--- src/rtl/rotary_value_ctrl.sv ---
// Rotary encoder value controller: bounded value register with saturate/wrap stepping,
// host load and a valid/ack change-event handshake. Define ROTARY_ACCEL_EN for rotation acceleration.
module rotary_value_ctrl #(
  parameter int WIDTH       = 8,
  parameter int MIN         = 0,
  parameter int MAX         = 255,
  parameter int RESET_VALUE = 0,
  parameter int WRAP        = 0,
  parameter int ACC_WINDOW  = 16,
  parameter int ACC_STEP    = 4
) (
  input  logic             i_clk,
  input  logic             i_rst_n,
  input  logic             i_step,
  input  logic             i_step_cw,
  input  logic             i_load,
  input  logic [WIDTH-1:0] iv_load_value,
  output logic [WIDTH-1:0] ov_value,
  output logic             o_at_min,
  output logic             o_at_max,
  output logic             o_evt_valid,
  output logic             o_evt_cw,
  output logic             o_evt_sat,
  output logic             o_evt_multi,
  input  logic             i_evt_ack
);

  localparam int RESET_CLAMPED = (RESET_VALUE < MIN) ? MIN :
                                 (RESET_VALUE > MAX) ? MAX : RESET_VALUE;
  localparam int XW = WIDTH + 2;

  localparam logic [WIDTH-1:0]     MIN_V    = WIDTH'(MIN);
  localparam logic [WIDTH-1:0]     MAX_V    = WIDTH'(MAX);
  localparam logic [WIDTH-1:0]     RESET_V  = WIDTH'(RESET_CLAMPED);
  localparam logic signed [XW-1:0] MIN_X    = XW'(MIN);
  localparam logic signed [XW-1:0] MAX_X    = XW'(MAX);
  localparam logic signed [XW-1:0] STEP_ONE = XW'(1);
  localparam logic signed [XW-1:0] STEP_ACC = XW'(ACC_STEP);
  localparam bit                   ACC_CFG_OK = (ACC_WINDOW > 0) && (ACC_STEP > 0);

  typedef enum logic {
    IDLE,
    PENDING
  } evt_state_t;

  evt_state_t state_q, state_d;

  logic [WIDTH-1:0]     value_q;
  logic [WIDTH-1:0]     step_value;
  logic                 step_sat;
  logic                 step_acc;
  logic                 accel_hit;
  logic signed [XW-1:0] step_mag;
  logic signed [XW-1:0] cur_x;
  logic signed [XW-1:0] sum_x;
  logic                 evt_cw_q;
  logic                 evt_sat_q;
  logic                 evt_multi_q;

  // A load in the same cycle swallows the step entirely.
  assign step_acc = i_step && !i_load;

  function automatic logic [WIDTH-1:0] clamp_load(input logic [WIDTH-1:0] v);
    if (v < MIN_V) return MIN_V;
    if (v > MAX_V) return MAX_V;
    return v;
  endfunction

  // Widened signed arithmetic so over/underflow past either bound is visible before folding.
  always_comb begin
    step_mag   = (accel_hit && ACC_CFG_OK) ? STEP_ACC : STEP_ONE;
    cur_x      = $signed({2'b00, value_q});
    sum_x      = i_step_cw ? (cur_x + step_mag) : (cur_x - step_mag);
    step_value = sum_x[WIDTH-1:0];
    step_sat   = 1'b0;
    if (sum_x > MAX_X) begin
      step_sat   = 1'b1;
      step_value = (WRAP != 0) ? MIN_V : MAX_V;
    end else if (sum_x < MIN_X) begin
      step_sat   = 1'b1;
      step_value = (WRAP != 0) ? MAX_V : MIN_V;
    end
  end

  always_ff @(posedge i_clk or negedge i_rst_n) begin
    if (!i_rst_n)      value_q <= RESET_V;
    else if (i_load)   value_q <= clamp_load(iv_load_value);
    else if (step_acc) value_q <= step_value;
  end

`ifdef ROTARY_ACCEL_EN
  localparam int CNT_W = (ACC_WINDOW > 0) ? $clog2(ACC_WINDOW + 1) : 1;
  localparam logic [CNT_W-1:0] CNT_SAT = CNT_W'(ACC_WINDOW);

  logic [CNT_W-1:0] gap_cnt;
  logic             prev_valid;
  logic             prev_cw;

  // prev_valid drops on load so the first step after a load is never accelerated.
  always_ff @(posedge i_clk or negedge i_rst_n) begin
    if (!i_rst_n) begin
      gap_cnt    <= CNT_SAT;
      prev_valid <= 1'b0;
      prev_cw    <= 1'b0;
    end else if (i_load) begin
      gap_cnt    <= '0;
      prev_valid <= 1'b0;
    end else if (step_acc) begin
      gap_cnt    <= '0;
      prev_valid <= 1'b1;
      prev_cw    <= i_step_cw;
    end else if (gap_cnt != CNT_SAT) begin
      gap_cnt <= gap_cnt + CNT_W'(1);
    end
  end

  assign accel_hit = prev_valid && (prev_cw == i_step_cw) && (gap_cnt < CNT_SAT);
`else
  assign accel_hit = 1'b0;
`endif

  always_ff @(posedge i_clk or negedge i_rst_n) begin
    if (!i_rst_n) state_q <= IDLE;
    else          state_q <= state_d;
  end

  always_comb begin
    state_d = state_q;
    case (state_q)
      IDLE:    if (step_acc) state_d = PENDING;
      PENDING: if (i_evt_ack && !step_acc) state_d = IDLE;
      default: state_d = IDLE;
    endcase
  end

  // A step arriving with the ack starts a fresh event rather than folding into the old one.
  always_ff @(posedge i_clk or negedge i_rst_n) begin
    if (!i_rst_n) begin
      evt_cw_q    <= 1'b0;
      evt_sat_q   <= 1'b0;
      evt_multi_q <= 1'b0;
    end else if (step_acc) begin
      evt_cw_q    <= i_step_cw;
      evt_sat_q   <= step_sat;
      evt_multi_q <= (state_q == PENDING) && !i_evt_ack;
    end else if ((state_q == PENDING) && i_evt_ack) begin
      evt_cw_q    <= 1'b0;
      evt_sat_q   <= 1'b0;
      evt_multi_q <= 1'b0;
    end
  end

  always_comb begin
    ov_value    = value_q;
    o_at_min    = (value_q == MIN_V);
    o_at_max    = (value_q == MAX_V);
    o_evt_valid = (state_q == PENDING);
    o_evt_cw    = evt_cw_q;
    o_evt_sat   = evt_sat_q;
    o_evt_multi = evt_multi_q;
  end

endmodule

--- config.mk ---
export PLATFORM = ihp-sg13g2
export DESIGN_NAME = rotary_value_ctrl
export DESIGN_NICKNAME = d
export VERILOG_FILES = /design/src/rtl/rotary_value_ctrl.sv
export SDC_FILE = /design/constraint.sdc
export NUM_CORES = 1
export LEC_CHECK = 0
export ABC_AREA = 1
export BUFFER_PORTS_ARGS = -buffer_cell sg13g2_buf_1
export CORE_AREA = 18 18 81 84
export DETAILED_ROUTE_END_ITERATION = 6
export DIE_AREA = 0 0 99 102
export PLACE_DENSITY_LB_ADDON = 0.05
export SETUP_SLACK_MARGIN = 0.5
export SYNTH_ARGS = -nofsm -noshare
export SYNTH_HDL_FRONTEND = slang
export SYNTH_SLANG_ARGS = --single-unit
--- constraint.sdc ---
create_clock -name i_clk -period 2.7 [get_ports i_clk]
set_input_delay 0.135 -clock i_clk [delete_from_list [all_inputs] [get_ports i_clk]]
set_output_delay 0.135 -clock i_clk [all_outputs]
set_load 0.01 [all_outputs]
==> results of run 1 <==
-- routing by layer --
layer,global-route usage [%],vias up
Metal1,-,472
Metal2,11.52,368
Metal3,8.361,16
Metal4,0,2
Metal5,0,-
-- flip-flops by register name (all words and copies together) (netlist names) --
register	cells
o_evt_cw	1
o_evt_multi	1
o_evt_sat	1
o_evt_valid	1
ov_value	8
-- synth_stat cells, drive strengths merged --
master,count
a22oi,3
nand4,2
inv,23
and2,1
nor2b,3
buf,2
xnor2,3
nand2b,4
dfrbpq,12
nand3,10
nor3,3
nor4,1
nand2,37
nor2,10
o21ai,10
a21oi,3
-- metrics by stage --
step | std cells | total power [mW] | area, sq um
CTS | 158 | 0.4295 | 1753
floorplan | 127 | 0.3381 | 1530
global route | 158 | 0.4496 | 1753
global placement | 155 | 0.3727 | 1725
detailed placement | 155 | 0.3715 | 1725
finish | 158 | 0.4257 | 1753
-- worst min path at each step --
stage | from | end | slack (ps) | cells after the start
final | i_evt_ack | o_evt_valid | 120 | 2
after detailed placement | i_evt_ack | o_evt_valid | 290 | 2
after global routing | i_evt_ack | o_evt_valid | 110 | 2
after global placement | o_evt_multi | o_evt_multi | 290 | 2
after CTS | i_evt_ack | o_evt_valid | 110 | 2
after floorplan | i_evt_ack | o_evt_valid | 210 | 1
-- area by class of cell --
class,instances,area [sq um]
Inverter,23,127.0
Timing Repair Buffer,30,217.7
Fill cell,282,2257
Clock buffer,3,27.22
Multi-Input combinational cell,90,792.9
Sequential cell,12,587.9
-- logic make-up (layout without fill, tap and decap cells) --
family          after synthesis  in the layout  share of synthesized area [%]
compound gates               16             16                          9.839
flops                        12             12                          38.44
simple gates                 71             71                          39.15
xor+xnor                      3              3                          2.847
buf+inv                      25             56                          9.728
-- where the power goes --
group	internal [mW]	total (mW)	switching, mW
Combinational	0.0365	0.0888	0.0523
Clock	0.0223	0.0598	0.0373
Sequential	0.260	0.277	0.0166
-- critical path: cells and delay by family, from the launching register on --
family	cells	cell delay (ps)
flops	1	240
simple gates	9	740
buf+inv	1	50
==> impl_metrics.ini, run 1 <==
[outcome]
status = finished clean

[routing]
highest_layer = Metal5
wire_per_inst_um = 20.65
routed-wl-metal4_um = 48
drc = 0
route.metal3.wl_mm = 1.580
vias = 858
dr.pass1.iters = 4
antenna_left = 0
drt-initial-drc-count = 76
viasPerCell = 5.430
metal2_length_mm = 1.629
drt_wl_total_mm = 3.263

[cts]
cts_sinks = 12
cts_tree = built
path_clk_slew_ps = 70
postCtsSetupRepairBufs = 0
insertion_delay_ps = 170
cts_made_buffers = 3
clk_path_buf_depth = 2
cts-root-buf = buf_2
cts.repair.resized = 0
cts_max_level = 1
cts_hold_buf = 0

[setup_path]
required_ps = 2770
endpoint = ov_value[4]
worstSetupEndpointType = flip-flop
timing.rr.start = ov_value[0]
worstPathMaxFanout = 6
r2r_cells = 10
critPathLaunch = ov_value[0]
slowest_delay_ps = 240
cp_common_cell = nand2_1
cp_slowest_cell = dfrbpq_1
critPathKind = flip-flop to flip-flop
path_cells = nor2_1 > nand2b_2 > nor2b_2 > nand2_2 > nor2_2 > inv_2 > nand2_1 > nand2_1 > nand2_1 > nand2_1
arrival_ps = 1190
crit_path_start_kind = flip-flop
timing.rr.end = ov_value[4]
rrSetupSlack_ps = 1570

[synthesis]
yosysSeqAreaShare_pct = 38.44
synth_top_area_share_pct = 38.44
synth_area_per_cell_sq_um = 12.04
syn_inst = 127
synth_area_sq_um = 1530
synth_largest_area_cell = dfrbpq_1
synth-seq-cells = 12
yosysUniqueCellTypes = 22
ys.warnings.count = 1
synth_nets = 141
synth.area.top_cells = dfrbpq_1 38%, nand2_1 17%, inv_1 7.8%

[finish]
final_cell_mix = 35 x nand2_1, 30 x buf_1, 22 x inv_1, 12 x dfrbpq_1
final_nets = 174
final_util_pct = 43.71
layout_commonest_cell = nand2_1
synthToLayoutAreaGrowth_pct = 14.59
final_layout_size_suffix_gt1_share_pct = 8.228
diodes = 0

[die]
die_h_um = 102
dieWidth_um = 99
tapCellCount = 0
design.core.area_sq_um = 4010
num_rows = 17
initial_core_util_pct = 38.14
dieArea_sq_um = 10100
boundaryPins = 28

[grt]
grt_pass1_wl_mm = 5.328
grt_max_degree = 8
grt_usage_pct = 4.902
grt_pass1_vias = 923
antenna_found_initial = 0
gr-total-overflow = 0

[timing]
hold_viol_final = 0
worst_pin_slew_ps = 214.0
fin_worst_skew_ps = 1.279
worst_hold_slack_ps = 123.5
drv_fanout = 0
slew_viol_final = 0
min_period_ps = 1126
fin_setup_tns_ps = 0
post-route-period-util_pct = 41.70
max_freq_mhz = 888.1
rsz0062_at_grt = no
setup_viol = 0
setup_slack_ps = 1574
slew_headroom_pct = 91.46

[job]
drv_cap = 0

[power_and_ir_drop]
vdd_drop_max_uv = 1508
power_density_nw_per_um2 = 242.9
p_leak_nw = 140.9

[hold_path]
hold_path_class = primary input to flip-flop

[placed_design]
place_ws_ps = 1595
dpl.hpwl_mm = 2.719
place_congestion = 0.4832
numPortBuffers = 27
Note: power is estimated with default switching activity, not from simulation.
==> run 2: changes to the inputs <==
clock period = 0.9 ns   (was 2.7 ns; I/O delays follow)
==> run 2 against run 1 <==
  * The run now ends with negative setup slack unresolved
  * Register-to-register slack lost 1700 ps
  * Total power grew to 3.8 times the previous value
  * Worst setup slack got worse by 1700 ps
  * Critical path type is now flip-flop to output pin
  * Clock-buffer cell count increased by 1
  * Non-clock buffer count grew 57
  * Global-route usage grew 0.79 points
  * Critical path depth decreased by 2
==> impl_metrics.ini, run 2 (synthesis gave the netlist of run 1 again) <==
[outcome]
status = finished with violations
violations = negative setup slack

[finish]
largest_reg_flops = 8
seq_area_sq_um = 602.4
final_cells = 216
diodes = 0
final_cell_mix = 53 x buf_1, 30 x nand2_1, 23 x buf_2, 15 x inv_1, 15 x buf_8
layout_commonest_cell = buf_1
final_nets = 231
fillers = 245
final_layout_size_suffix_gt1_share_pct = 34.26
multi_input_area_sq_um = 847.3
synthToLayoutAreaGrowth_pct = 66.07

[die]
dieArea_sq_um = 10100
dieWidth_um = 99
design.core.area_sq_um = 4010
die_h_um = 102
num_rows = 17
initial_core_util_pct = 38.14
boundaryPins = 28
tapCellCount = 0

[cts]
cts_tree = built
cts-root-buf = buf_2
path_clk_slew_ps = 80
cts_max_level = 1
cts_sinks = 12
cts_hold_buf = 0
insertion_delay_ps = 170
cts_made_buffers = 3
clk_path_buf_depth = 2

[grt]
grt_pass1_wl_mm = 6.458
grt_usage_pct = 5.695
grt_pass1_vias = 1105
gr-total-overflow = 0
grt_max_degree = 9
antenna_found_initial = 0

[routing]
drt-initial-drc-count = 45
metal2_length_mm = 2.335
vias = 1076
routed-wl-metal4_um = 112
route.metal3.wl_mm = 1.629
dr.pass1.iters = 4
drt_wl_total_mm = 4.078
viasPerCell = 4.981
wire_per_inst_um = 18.88
drc = 0
antenna_left = 0

[placed_design]
numPortBuffers = 27
dp_cells = 194
place_ws_ps = -89.38
dpl.hpwl_mm = 3.138
place_congestion = 0.4773

[power_and_ir_drop]
p_leak_nw = 107.3
vdd_drop_max_uv = 21810
power_density_nw_per_um2 = 637.7
p_total_mw = 1.620

[timing]
drv_fanout = 0
max_freq_mhz = 939.9
slew_headroom_pct = 91.87
setup_viol = 11
worst_hold_slack_ps = 34.84
rsz0062_at_grt = yes
post-route-period-util_pct = 118.2
hold_viol_final = 0
slew_viol_final = 0
fin_worst_skew_ps = 4.465
setup_slack_ps = -164.0
min_period_ps = 1064
worst_pin_slew_ps = 203.9
fin_setup_tns_ps = -1362

[setup_path]
worstPathMaxFanout = 3
critPathKind = flip-flop to output pin
cp_common_cell = buf_2
arrival_ps = 1020
slowest_delay_ps = 220
path_cells = buf_2 > nor2_2 > buf_2 > and2_1 > nand3_1 > buf_1 > inv_1 > buf_2
crit_path_start_kind = flip-flop
worstSetupEndpointType = output pin
required_ps = 850
cp_slowest_cell = dfrbpq_2

[job]
drv_cap = 0

[hold_path]
hold_path_class = primary input to flip-flop
run 2: cell count changes in the layout (fill, tap and decap cells not counted), moves of 5 or more:
| cell | delta |
|---|---|
| buf_1 | +23 |
| buf_2 | +20 |
| buf_8 | +15 |
| dfrbpq_1 | -8 |
| dfrbpq_2 | +8 |
| inv_1 | -7 |
| inv_2 | +6 |
| nand2_1 | -5 |
| nand2_2 | +5 |
run 2: report_power, final:
part           switching (mW)  internal (mW)
Sequential             0.0308          0.792
Clock                   0.121         0.0795
Combinational           0.255          0.340
run 2: area by class of cell:
class / count / area share [%]
clock buffers: 4 / 1.357
inverters: 23 / 5.643
multi-input cells: 90 / 33.36
flip-flops and latches: 12 / 23.71
repair buffers: 87 / 35.93
run 2: path summary, 6_finish.rpt:
kind / from / endpoint / slack (ps) / cells past startpoint
max in group asynchronous: i_rst_n / ov_value[5] / 610 / 2
worst max-delay path: ov_value[0] / o_at_min / -160 / 8
min in group asynchronous: i_rst_n / ov_value[0] / 120 / 1
worst min-delay path: i_evt_ack / o_evt_valid / 30 / 2
worst max register to register: ov_value[0] / o_evt_sat / -150 / 9
worst min register to register: o_evt_cw / o_evt_cw / 320 / 2
run 2: worst max-delay path: cells and delay by family, from the launching register on:
family                 cells  cell delay, ps
AND/OR/NAND/NOR            3             250
buffers and inverters      5             390
flip-flops                 1             220
run 2: per-stage QoR:
stage | cell area, sq um | utilization (%)
2_1_floorplan | 1544 | -
3_5_place_dp | 2029 | 50.59
6_report | 2540 | 63.35
5_1_grt | 2540 | 63.35
4_1_cts | 2359 | 58.82
3_3_place_gp | 2029 | 50.59
run 2: routing by layer:
layer,share of wire [%],track usage [%]
Metal4,2.7,0.1881
Metal3,40,8.213
Metal2,57,15.09
Metal5,0,0
run 2: what timing repair did:
action	CTS	global route
setup buffers	9	9
pin swaps	5	8
setup endpoints to repair	26	31
resized for setup	45	22
==> run 3: changes to the inputs <==
clock period = 1 ns   (was 0.9 ns; I/O delays follow)
==> run 3 against run 2 <==
  * The run still ends with negative setup slack unresolved
  * Wire length up 0.69%
  * Global-route usage down 0.063 points
  * First-iteration DRC count up 33%
  * Register-to-register slack better by 140 ps
  * Combinational power down 18%
  * Die area unchanged
  * Worst hold slack better by 30 ps
  * Total power down 12%
  * Sequential share of layout area up 1.2 points
  * Largest cell class is now multi-input gates
  * Highest routed layer unchanged
==> impl_metrics.ini, run 3 (synthesis gave the netlist of run 1 again) <==
[timing]
min_period_ps = 1006
rsz0062_at_grt = yes
fin_setup_tns_ps = -6.367
slew_headroom_pct = 92.57
setup_viol = 1
hold_viol_final = 0
max_freq_mhz = 993.7
setup_slack_ps = -6.367
drv_fanout = 0
post-route-period-util_pct = 100.6
slew_viol_final = 0
worst_pin_slew_ps = 186.2
fin_worst_skew_ps = 4.760

[cts]
cts-root-buf = buf_2
cts_made_buffers = 3
path_clk_slew_ps = 80
insertion_delay_ps = 170
cts_sinks = 12
cts_max_level = 1
clk_path_buf_depth = 2
cts_tree = built

[setup_path]
crit_path_start_kind = flip-flop
critPathKind = flip-flop to flip-flop
slowest_delay_ps = 240
arrival_ps = 1070
worstPathMaxFanout = 4
worstSetupEndpointType = flip-flop
required_ps = 1070
path_delay_family = simple AND/OR/NAND/NOR gates
cp_common_cell = nand2_1
worst-path-buf-inv = 1
path_cells = nand2_2 > nor2b_2 > buf_2 > nand2b_1 > nand2_1 > nand2b_1 > nand3_1 > nand2_1 > nand2_1 > nand2_1
cp_slowest_cell = dfrbpq_2

[finish]
layout_commonest_cell = buf_1
seq_area_sq_um = 602.4
diodes = 0
final_cell_mix = 39 x buf_1, 29 x nand2_1, 24 x buf_2, 17 x inv_1, 13 x buf_8
multi_input_area_sq_um = 851.0
fillers = 244
final_layout_size_suffix_gt1_share_pct = 35.15
largest_reg_flops = 8
synthToLayoutAreaGrowth_pct = 57.77
final_cells = 202
final_nets = 217

[grt]
grt_usage_pct = 5.632
grt_pass1_vias = 1050
grt_max_degree = 8
antenna_found_initial = 0
gr-total-overflow = 0
grt_pass1_wl_mm = 6.321

[die]
dieWidth_um = 99
tapCellCount = 0
dieArea_sq_um = 10100
die_h_um = 102
num_rows = 17
initial_core_util_pct = 38.14
design.core.area_sq_um = 4010
boundaryPins = 28

[hold_path]
hold_path_class = primary input to flip-flop

[routing]
viasPerCell = 5.054
drt_wl_total_mm = 4.106
wire_per_inst_um = 20.33
dr.pass1.iters = 4
drt-initial-drc-count = 60
drc = 0
antenna_left = 0
vias = 1021

[power_and_ir_drop]
p_total_mw = 1.422
p_leak_nw = 113.4
power_density_nw_per_um2 = 589.1
vdd_drop_max_uv = 6053

[outcome]
status = finished with violations
violations = negative setup slack

[placed_design]
dpl.hpwl_mm = 2.927
place_ws_ps = -69.24
dp_cells = 170
numPortBuffers = 27
place_congestion = 0.4738

[job]
drv_cap = 0
==> run 3: changes by cell type in the layout (fill, tap and decap cells not counted) <==
cell / before / now
nor3_2: 2 / 3
nand2_2: 7 / 8
dlygate4sd3_1: 0 / 1
nor2_1: 3 / 5
buf_1: 53 / 39
nor2_2: 7 / 5
inv_4: 1 / 0
buf_2: 23 / 24
inv_2: 7 / 6
nor3_1: 1 / 0
buf_8: 15 / 13
inv_1: 15 / 17
nand2_1: 30 / 29
==> run 3: final cells by class <==
class	count	area share, %
clock buffers	4	1.429
multi-input cells	90	35.26
inverters	23	5.639
repair buffers	73	32.71
flip-flops and latches	12	24.96
==> run 3: timing repair <==
| item | in CTS | in global routing |
|---|---|---|
| pin swaps | 7 | 11 |
| gates resized for setup | 35 | 28 |
| setup buffers | 16 | 11 |
| endpoints found under the setup margin | 25 | 25 |
| endpoints found under the hold margin | 0 | 1 |
| hold buffers | 0 | 1 |
==> run 3: worst min-delay path, delay by kind of cell <==
kind	cells	cell delay, ps
buf+inv	1	50
simple gates	2	100
==> run 3: path summary, 6_finish.rpt <==
path,cells after the start,from,slack [ps],end
min reg2reg,2,o_evt_multi,310,o_evt_multi
max in group asynchronous,2,i_rst_n,620,ov_value[2]
max,10,ov_value[0],-6,ov_value[3]
max reg2reg,10,ov_value[0],-6,ov_value[3]
min in group asynchronous,1,i_rst_n,190,o_evt_multi
min,3,iv_load_value[7],70,ov_value[7]
==> run 3: stage by stage <==
stage                     utilization, %  instance area [sq um]  hold WS, ps
after floorplan                        -                   1539        123.8
after global placement             46.02                   1845        196.4
after detailed placement           46.02                   1845        202.4
after CTS                          52.90                   2121        6.230
after global routing               60.18                   2413        65.93
final                              60.18                   2413        65.34
==> run 3: report_power, final <==
group	total (mW)	switching, mW	internal, mW
Clock	0.179	0.107	0.0715
Sequential	0.751	0.0374	0.714
Combinational	0.491	0.217	0.274
==> run 3: routing by layer <==
layer	vias up	part of all wire [%]	global-route usage (%)	routed length (um)
Metal1	560	-	-	-
Metal2	431	54	14.34	2226
Metal3	30	42	8.733	1729
Metal4	0	3.7	0	150
Metal5	-	0	0	0
